**config.mk**
```make
export PLATFORM = ihp-sg13g2
export DESIGN_NAME = spram_rr_arbiter
export DESIGN_NICKNAME = d
export VERILOG_FILES = /design/src/rtl/spram_rr_arbiter.sv
export SDC_FILE = /design/constraint.sdc
export NUM_CORES = 1
export LEC_CHECK = 0
export ABC_AREA = 1
export BUFFER_PORTS_ARGS = -buffer_cell sg13g2_buf_4
export CAP_MARGIN = 20
export CORE_UTILIZATION = 35
export DETAILED_ROUTE_END_ITERATION = 7
export PLACE_DENSITY_LB_ADDON = 0.08
export SLEW_MARGIN = 25
export SYNTH_ARGS = -nofsm -noshare
export SYNTH_HDL_FRONTEND = slang
export SYNTH_SLANG_ARGS = --single-unit
export TNS_END_PERCENT = 20
```
**constraint.sdc**
```tcl
create_clock -name clk_i -period 1.54 [get_ports clk_i]
set_input_delay 0.154 -clock clk_i [delete_from_list [all_inputs] [get_ports clk_i]]
set_output_delay 0.154 -clock clk_i [all_outputs]
set_load 0.05 [all_outputs]
```
**src/rtl/spram_rr_arbiter.sv**
```systemverilog
// Two-requester round-robin arbiter/sequencer in front of one single-port RAM,
// with lock support and read-return routing. Define SPRAM_ARB_STATS_EN for grant/conflict counters.
module spram_rr_arbiter #(
  parameter  int DATA_WIDTH = 8,
  parameter  int ADDR_WIDTH = 8,
  parameter  int RD_LATENCY = 1,
  localparam int BV_WIDTH   = DATA_WIDTH / 8
) (
  input  logic                  clk_i,
  input  logic                  rst_n_i,
  input  logic                  a_valid_i,
  output logic                  a_ready_o,
  input  logic                  a_we_i,
  input  logic                  a_lock_i,
  input  logic [ADDR_WIDTH-1:0] a_addr_i,
  input  logic [DATA_WIDTH-1:0] a_data_i,
  input  logic [BV_WIDTH-1:0]   a_byte_valid_i,
  output logic [DATA_WIDTH-1:0] a_rd_data_o,
  output logic                  a_rd_valid_o,
  input  logic                  b_valid_i,
  output logic                  b_ready_o,
  input  logic                  b_we_i,
  input  logic                  b_lock_i,
  input  logic [ADDR_WIDTH-1:0] b_addr_i,
  input  logic [DATA_WIDTH-1:0] b_data_i,
  input  logic [BV_WIDTH-1:0]   b_byte_valid_i,
  output logic [DATA_WIDTH-1:0] b_rd_data_o,
  output logic                  b_rd_valid_o,
  output logic                  ram_wr_en_o,
  output logic [ADDR_WIDTH-1:0] ram_addr_o,
  output logic [DATA_WIDTH-1:0] ram_data_o,
  output logic [BV_WIDTH-1:0]   ram_byte_valid_o,
  input  logic [DATA_WIDTH-1:0] ram_data_i
`ifdef SPRAM_ARB_STATS_EN
  ,
  output logic [15:0]           a_grant_cnt_o,
  output logic [15:0]           b_grant_cnt_o,
  output logic [15:0]           conflict_cnt_o
`endif
);

  if ((RD_LATENCY != 1) && (RD_LATENCY != 2)) begin : g_bad_latency
    $fatal(1, "spram_rr_arbiter: RD_LATENCY must be 1 or 2");
  end

  localparam int TAP = RD_LATENCY - 1;

  typedef enum logic [1:0] {
    ST_ARB   = 2'd0,
    ST_OWN_A = 2'd1,
    ST_OWN_B = 2'd2
  } state_t;

  state_t                r_state, w_state_nxt;
  logic                  r_prio;  // 0: A wins the next tie, 1: B wins it
  logic [ADDR_WIDTH-1:0] r_last_addr;
  logic [RD_LATENCY-1:0] r_sr_vld, r_sr_own;

  logic                  w_a_grant, w_b_grant, w_fire, w_sel_b, w_lock, w_we;
  logic [ADDR_WIDTH-1:0] w_addr;

  // NOTE: every always_comb output gets a default first so no path leaves it
  // unassigned; a missed branch would otherwise infer a latch.
  always_comb begin
    w_a_grant   = 1'b0;
    w_b_grant   = 1'b0;
    w_state_nxt = r_state;
    case (r_state)
      ST_OWN_A: w_a_grant = a_valid_i;
      ST_OWN_B: w_b_grant = b_valid_i;
      default: begin
        w_a_grant = a_valid_i & (~b_valid_i | ~r_prio);
        w_b_grant = b_valid_i & (~a_valid_i |  r_prio);
      end
    endcase
    w_fire  = w_a_grant | w_b_grant;
    w_sel_b = w_b_grant;
    w_lock  = w_sel_b ? b_lock_i : a_lock_i;
    w_we    = w_sel_b ? b_we_i   : a_we_i;
    w_addr  = w_sel_b ? b_addr_i : a_addr_i;
    if (w_fire) begin
      if ((r_state == ST_ARB) && w_lock)
        w_state_nxt = w_sel_b ? ST_OWN_B : ST_OWN_A;
      else if ((r_state != ST_ARB) && !w_lock)
        w_state_nxt = ST_ARB;
    end
  end

  assign a_ready_o        = w_a_grant;
  assign b_ready_o        = w_b_grant;
  assign ram_wr_en_o      = w_fire & w_we;
  assign ram_addr_o       = w_fire ? w_addr : r_last_addr;
  assign ram_data_o       = w_sel_b ? b_data_i : a_data_i;
  assign ram_byte_valid_o = w_fire ? (w_sel_b ? b_byte_valid_i : a_byte_valid_i) : '0;

  // NOTE: sequential state uses non-blocking assignments so every flop samples
  // pre-edge values regardless of statement order.
  always_ff @(posedge clk_i or negedge rst_n_i) begin
    if (!rst_n_i) begin
      r_state     <= ST_ARB;
      r_prio      <= 1'b0;
      r_last_addr <= '0;
      r_sr_vld    <= '0;
      r_sr_own    <= '0;
    end else begin
      r_state <= w_state_nxt;
      if (w_fire) begin
        r_prio      <= ~w_sel_b;
        r_last_addr <= w_addr;
      end
      // Stage 0 is loaded on the fire edge, so the tap lines up with RAM data.
      r_sr_vld[0] <= w_fire & ~w_we;
      r_sr_own[0] <= w_sel_b;
      for (int i = 1; i < RD_LATENCY; i++) begin
        r_sr_vld[i] <= r_sr_vld[i-1];
        r_sr_own[i] <= r_sr_own[i-1];
      end
    end
  end

  assign a_rd_data_o  = ram_data_i;
  assign b_rd_data_o  = ram_data_i;
  assign a_rd_valid_o = r_sr_vld[TAP] & ~r_sr_own[TAP];
  assign b_rd_valid_o = r_sr_vld[TAP] &  r_sr_own[TAP];

`ifdef SPRAM_ARB_STATS_EN
  logic [15:0] r_a_cnt, r_b_cnt, r_conf_cnt;

  always_ff @(posedge clk_i or negedge rst_n_i) begin
    if (!rst_n_i) begin
      r_a_cnt    <= '0;
      r_b_cnt    <= '0;
      r_conf_cnt <= '0;
    end else begin
      if (w_a_grant && (r_a_cnt != 16'hFFFF)) r_a_cnt <= r_a_cnt + 16'd1;
      if (w_b_grant && (r_b_cnt != 16'hFFFF)) r_b_cnt <= r_b_cnt + 16'd1;
      if (a_valid_i && b_valid_i && w_fire && (r_conf_cnt != 16'hFFFF))
        r_conf_cnt <= r_conf_cnt + 16'd1;
    end
  end

  assign a_grant_cnt_o  = r_a_cnt;
  assign b_grant_cnt_o  = r_b_cnt;
  assign conflict_cnt_o = r_conf_cnt;
`endif

endmodule

```
Word-level counts from Yosys, hierarchy flattened
Cells that the tools add are included.

Flip-flop bits (word level): 13. Output and inout bits: 38. Word-level logic and storage cells: 41.

Equality and inequality tests: 2. Muxes and demuxes: 12. Bitwise gates (word level): 15. Reductions and logical operators: 7.

Operator list (number): two-way mux 8 bit (3); AND 1 bit (6); two-way mux 2 bit (3); inverter 1 bit (6); two-way mux 1 bit (4); one-hot mux 1 bit (2 select lines) (2); nonzero test 2 bit (2); bitwise OR 1 bit (3); equality test 2 x 1 -> 1 bit (second input constant) (1); equality test 2 bit (second input constant) (1); logical AND 1 bit (2); zero test 2 bit (1); AND reduction 2 bit (1); zero test 1 bit (1).

Logic depth before layout (Yosys ltp)
Gate-level depths: netlist (run 1).

Word-level depth: 9. Gate-level depth with buffers: 10. Mapped depth without buffers: 10.

Worst setup path before layout (run 1)
No wires, ideal clock.

Kind: reg-to-reg. Start point: register r_state[0]. End point: register r_last_addr[0]. Arrival time: 1266 ps. Data required time: 1260 ps. Path slack: -5 ps. Stages on the path, launching flop included: 9. Path buffers: 0. Period minus slack after synthesis: 1545 ps. Cells stage by stage: dfrbpq_1 > inv_2 > nand2_2 > nand3_1 > nand2_2 > inv_2 > nor2_2 > inv_4 > o21ai_1.

Word-level cells in the longest chain between the ends: 4. Elaborated cells between the ends (all ways): 7. Those cells by class: eq/ne (2); mux (4); bitwise (1).

RTL lines: start, declared (RTL line 54) `state_t r_state, w_state_nxt;`; start signal, assigned (RTL line 106) `r_state <= w_state_nxt;`; equality test 2 bit / equality test 2 x 1 -> 1 bit (equally long branches) (RTL line 68) `case (r_state)`; one-hot mux 1 bit (2 select lines) * (RTL line 68); via a_ready_o (RTL line 12) `output logic a_ready_o,`; bitwise OR 1 bit * (RTL line 76) `w_fire = w_a_grant | w_b_grant;`; two-way mux 8 bit *; via ram_addr_o[0] (RTL line 30) `output logic [ADDR_WIDTH-1:0] ram_addr_o,`; end signal, assigned (RTL line 109) `r_last_addr <= w_addr;`; end, declared (RTL line 56) `logic [ADDR_WIDTH-1:0] r_last_addr;`.

Mark *: on every way through the listed nets, which the timed path passes. The rest lies on a longest branch. A chain may end at the register's enable or synchronous reset.

Worst setup path in the final report (run 1)
Start point: register r_state[0]. End point: output ram_addr_o[4].

Word-level cells in the longest chain between the ends: 4. Elaborated cells between the ends (all ways): 7. Those cells by class: eq/ne (2); mux (4); bitwise (1).

RTL lines (RTL line): equality test 2 bit / equality test 2 x 1 -> 1 bit (equally long branches) (68); one-hot mux 1 bit (2 select lines) (68); two-way mux 8 bit / bitwise OR 1 bit (equally long branches) (80, 76); two-way mux 8 bit *; end, declared (30).

Every way passes the cells marked *; elsewhere a longest branch is shown, timed or not.

==> metrics.yaml, run 1 <==
slew_viol_final: 0
slew_headroom_pct: 91.56
syn-num-nets: 155
grt_pass1_wl_mm: 5.889
yosys_warnings: 1
globalRoutemetal3Util_pct: 7.800
syn_to_final_growth_pct: 61.02
htreeDepth: 1
route.metal4.wl_um: 19
cp_max_fo: 8
maxCapViolCount: 0
critPathCaptureType: "output pin"
grt_use_metal2_pct: 14.88
cts_buffers: 3
routabilityCongestion: 0.4782
max_freq_ghz: 0.7139
cp-start-kind: "register"
portBuffers: 63
grtUsageTotal_pct: 5.479
synth_area_um2: 1490
clk_latency_ns: 0.17
core-area_um2: 3919
status: "completed"
seqCellArea_um2: 638.7
drtIter0Drc: 30
holdBufCountCts: 0
setup_ws_ns: 0.1393
antenna_cells: 0
die_y_um: 100.2
layout_commonest_cell: "buf_4"
metal3_length_mm: 1.554
drt-metal2-wl_mm: 2.439
crit_slowest_cell: "dfrbpq_2"
drv_fanout: 0
die_area_um2: 10050
fin_util_pct: 61.20
ctsRootBufferMaster: "buf_2"
layout.nets: 219
drive_above_1_share_pct: 47.62
grt.metal4_usage_pct: 0.1493
hpwl_mm: 3.508
antenna_found_initial: 0
cellPowerDensity_nw_per_um2: 800.5
worst_pin_slew_ns: 0.2115
skew_ns: 0.007985
critPathRequiredTime_ns: 1.39
ys_ff_latch: 13
ios: 88
setup_violations: 0
drc_errors: 0
grt_max_degree: 9
synth_cells: 105
layout_common_cells: "64 x buf_4, 15 x inv_1, 12 x dfrbpq_1"
hold_violations: 0
synth_cell_types: 21
initial_core_util_pct: 38.01
tritoncts: "built"
wirelength_mm: 4.013
period_needed_ns: 1.401
fp.dieW_um: 100.2
grt_overflow: 0
rrSetupSlack_ns: 0.42
crit_type: "reg2out"
crit_buf_inv: 5
firstDrtPassIters: 3
critical-path-top-delay-family: "buffers and inverters"
viasPerCell: 4.833
synth-seq-area-share_pct: 42.76
cts_sinks: 13
arrival_ns: 1.25
vdd_drop_max_v: 0.007684
clk_path_buf_depth: 2
clkTransAtPathRegs_ns: 0.08
dr_total_vias: 812
avgSynthCellArea_um2: 14.19
finalCritPeriodShare_pct: 90.95
tap-cell-count: 0
rows: 16
grt-busiest-layer: "Metal2"
max_stage_delay_ns: 0.21
cp_cell_sequence: "inv_2 > nand2_2 > nand3_1 > nand2_2 > inv_2 > nor2_2 > inv_4 > buf_4 > o21ai_1 > buf_4"
ant_nets: 0
p_leak_nw: 114.0
multi_input_area_um2: 587.9
hold_class: "in2reg"
n_fill_cell: 224
grt_pass1_vias: 852
pre_cts_slack_ns: 0.1463
routedWlPerCell_um: 23.89
[final cells by class]
| type | count | share of cell area (%) |
|---|---|---|
| flip-flops and latches | 13 | 26.63 |
| clock buffers | 3 | 1.135 |
| inverters | 17 | 4.236 |
| repair buffers | 78 | 43.27 |
| multi-input cells | 56 | 24.51 |
| clock inverters | 1 | 0.2269 |
[metrics by stage]
step | hold slack, ns | cells | instance area [um2] | power, W | setup TNS, ns
2_1_floorplan | 0.2510 | 105 | 1490 | 0.001438 | -0.04345
3_3_place_gp | 0.3042 | 155 | 2284 | 0.001759 | 0
3_5_place_dp | 0.3083 | 155 | 2284 | 0.001773 | 0
4_1_cts | 0.1595 | 161 | 2332 | 0.001885 | 0
5_1_grt | 0.1556 | 168 | 2399 | 0.002022 | -0.003696
6_report | 0.1605 | 168 | 2399 | 0.001920 | 0
[power by group]
group | switching (W) | total (W) | internal [W]
Sequential | 0.0000350 | 0.000700 | 0.000665
Combinational | 0.000669 | 0.00111 | 0.000444
Clock | 0.0000660 | 0.000107 | 0.0000411
[registers in the layout, indices dropped and copies added, names as in the netlist]
name,flops
r_prio,1
r_sr_vld,1
r_sr_own,1
r_last_addr,8
r_state,2
[metal layers]
layer | up-vias | part of all wire [%]
Metal1 | 460 | -
Metal2 | 341 | 61
Metal3 | 11 | 39
Metal4 | 0 | 0.47
Metal5 | - | 0
[synth_stat cells, drive strengths merged]
| cell | instances | area, um2 |
|---|---|---|
| buf | 19 | 163.3 |
| inv | 17 | 101.6 |
| dfrbpq | 13 | 636.9 |
| nand2 | 12 | 94.35 |
| o21ai | 10 | 90.72 |
| a22oi | 9 | 97.64 |
| mux2 | 8 | 145.2 |
| nand3 | 6 | 54.43 |
| nor2 | 4 | 32.66 |
| nand2b | 3 | 32.66 |
| nor2b | 3 | 30.84 |
| and2 | 1 | 9.072 |
[worst paths after layout]
path / start / end / depth (start not counted)
min in group asynchronous: rst_n_i / r_last_addr[4] / 1
worst max register to register: r_state[0] / r_last_addr[2] / 10
worst max-delay path: r_state[0] / ram_addr_o[4] / 10
worst min-delay path: b_lock_i / r_state[1] / 3
worst min register to register: r_prio / r_prio / 2
max in group asynchronous: rst_n_i / r_sr_vld / 2
[cells by family after synthesis]
logic type	count (synthesis)	share of synthesized area [%]
mux	8	9.746
buf+inv	36	17.79
flops	13	42.76
compound gates	19	12.65
simple gates	29	17.06
[timing repair]
item	4_1_cts	5_1_grt
pin swaps	1	2
resized for setup	0	7
endpoints found under the setup margin	8	8
setup buffers	2	7
[worst reg2reg max path, stage by stage (launching register included)]
cell and delay (ns):
dfrbpq_2 0.21, inv_2 0.03, nand2_2 0.03, nand3_1 0.11
nand2_2 0.08, inv_2 0.06, nor2_2 0.11, inv_4 0.04
buf_4 0.09, o21ai_1 0.13, buf_1 0.10
Power figures use the tool's default switching activity.
==> run 2, diff against run 1 <==
- clock period: 1.54 -> 1.57 ns (I/O delays scaled with it)
==> metrics.yaml, run 2 (synthesis gave the netlist of run 1 again) <==
layout.nets: 218  # -0.46%
place_area_um2: 2277  # -0.32%
worst_pin_slew_ns: 0.2303  # +0.01879 ns
layout_commonest_cell: "buf_4"
routabilityCongestion: 0.4960  # +3.7%
cts_buffers: 3  # unchanged
viasPerCell: 5.060  # +4.7%
layout_common_cells: "63 x buf_4, 15 x inv_1, 13 x buf_1"
largest_register_ffs: 8  # unchanged
top_register: "r_last_addr"
dp.cells: 154  # -0.65%
period_needed_ns: 1.454
hold_class: "in2async"
slew_headroom_pct: 90.81  # -0.75 points
largest_registers: "r_last_addr (8), r_state (2)"
drt-metal2-wl_mm: 2.424  # -0.62%
grt_pass1_vias: 878  # +3.1%
hpwl_mm: 3.573  # +1.9%
maxCapViolCount: 0  # unchanged
drtIter0Drc: 46  # +53%
die_area_um2: 10050  # unchanged
setup_violations: 0  # unchanged
p_total_w: 0.001870  # -2.6%
tns_ns: 0  # unchanged
antenna_found_initial: 0  # unchanged
core-area_um2: 3919  # unchanged
dr_total_vias: 845  # +4.1%
cellPowerDensity_nw_per_um2: 785.1  # -1.9%
p_leak_nw: 117.1  # +2.7%
slew_viol_final: 0  # unchanged
crit_type: "reg2out"
skew_ns: 0.003544  # -0.004441 ns
routedWlPerCell_um: 24.80  # +3.8%
clk_latency_ns: 0.17  # about the same
grtUsageTotal_pct: 5.705  # +0.23 points
status: "completed"
drc_errors: 0  # unchanged
htreeDepth: 1  # unchanged
clk_path_buf_depth: 2  # unchanged
cts_sinks: 13  # unchanged
cp_max_fo: 6  # -2
antenna_cells: 0  # unchanged
rows: 16  # unchanged
route.metal4.wl_um: 42  # +120%
firstDrtPassIters: 4  # +1
grt_overflow: 0  # unchanged
drive_above_1_share_pct: 46.11  # -1.5 points
arrival_ns: 1.30  # +0.05 ns
stdcell_count: 167  # -0.60%
hold_violations: 0  # unchanged
ios: 88  # unchanged
grt_max_degree: 9  # unchanged
initial_core_util_pct: 38.01  # unchanged
tap-cell-count: 0  # unchanged
wirelength_mm: 4.142  # +3.2%
holdBufCountCts: 0  # unchanged
die_y_um: 100.2  # unchanged
vdd_drop_max_v: 0.006411  # -17%
syn_to_final_growth_pct: 59.93
fin_area_um2: 2382  # -0.68%
portBuffers: 63  # unchanged
ant_nets: 0  # unchanged
drv_fanout: 0  # unchanged
ctsRootBufferMaster: "buf_2"
finalCritPeriodShare_pct: 92.62
clkTransAtPathRegs_ns: 0.08  # about the same
critPathCaptureType: "output pin"
critPathRequiredTime_ns: 1.41  # +0.02 ns
grt_pass1_wl_mm: 6.120  # +3.9%
fp.dieW_um: 100.2  # unchanged
cp-start-kind: "register"
tritoncts: "built"
metal3_length_mm: 1.675  # +7.8%
max_freq_ghz: 0.6877
## run 2: cell types whose count changed in the layout (fill, tap and decap cells not counted), sizes merged
cell  change
buf       -1
## run 2: routing by layer
| layer | up-vias | part of all wire [%] | track usage, % |
|---|---|---|---|
| Metal2 | 370 | 59 | 14.98 |
| Metal4 | 0 | 1.0 | 0.1493 |
| Metal1 | 459 | - | - |
| Metal3 | 16 | 40 | 8.515 |
| Metal5 | - | 0 | 0 |
## run 2: final cells by class
| cell class | instances | area (um2) |
|---|---|---|
| Clock buffer | 3 | 27.22 |
| Inverter | 17 | 101.6 |
| Sequential cell | 13 | 638.7 |
| Clock inverter | 1 | 5.443 |
| Fill cell | 216 | 1537 |
| Multi-Input combinational cell | 56 | 591.5 |
| Timing Repair Buffer | 77 | 1018 |
## run 2: power breakdown
group          switching, W  total, W  internal (W)
Clock             0.0000713  0.000112     0.0000405
Combinational      0.000650   0.00107      0.000420
Sequential        0.0000363  0.000688      0.000652
Total              0.000758   0.00187       0.00111
## run 2: metrics by stage
| step | utilization (%) | hold WS (ns) | setup slack [ns] |
|---|---|---|---|
| floorplan | - | 0.2540 | 0.02457 |
| global placement | 58.10 | 0.3037 | 0.2431 |
| detailed placement | 58.10 | 0.3042 | 0.1993 |
| CTS | 59.12 | 0.1587 | 0.02846 |
| global route | 60.79 | 0.1596 | -0.02831 |
| finish | 60.79 | 0.1675 | 0.1159 |
## run 2: timing repair
item | 4_1_cts | 5_1_grt
gates resized for setup | 0 | 3
endpoints found under the hold margin | 0 | 0
setup buffers | 1 | 8
pin swaps | 0 | 4
endpoints found under the setup margin | 5 | 6
## run 2: worst paths after layout
kind	start	endpoint	slack, ns	depth (start not counted)
setup / recovery	r_state[0]	ram_addr_o[4]	0.12	10
hold / removal	rst_n_i	r_last_addr[1]	0.17	1
setup reg to reg	r_state[0]	r_last_addr[4]	0.40	10
hold reg to reg	r_prio	r_prio	0.33	2
max in group asynchronous	rst_n_i	r_sr_vld	1.10	2
min in group clk_i	a_addr_i[2]	r_last_addr[2]	0.17	3
## run 2: critical path, cell delays in order, from the launching register on
cell and delay [ns]:
dfrbpq_2 0.22, inv_2 0.03, nand2_2 0.03, nand3_1 0.10
nand2_2 0.08, inv_2 0.07, nor2_2 0.10, inv_4 0.05
buf_1 0.13, o21ai_1 0.15, buf_4 0.17
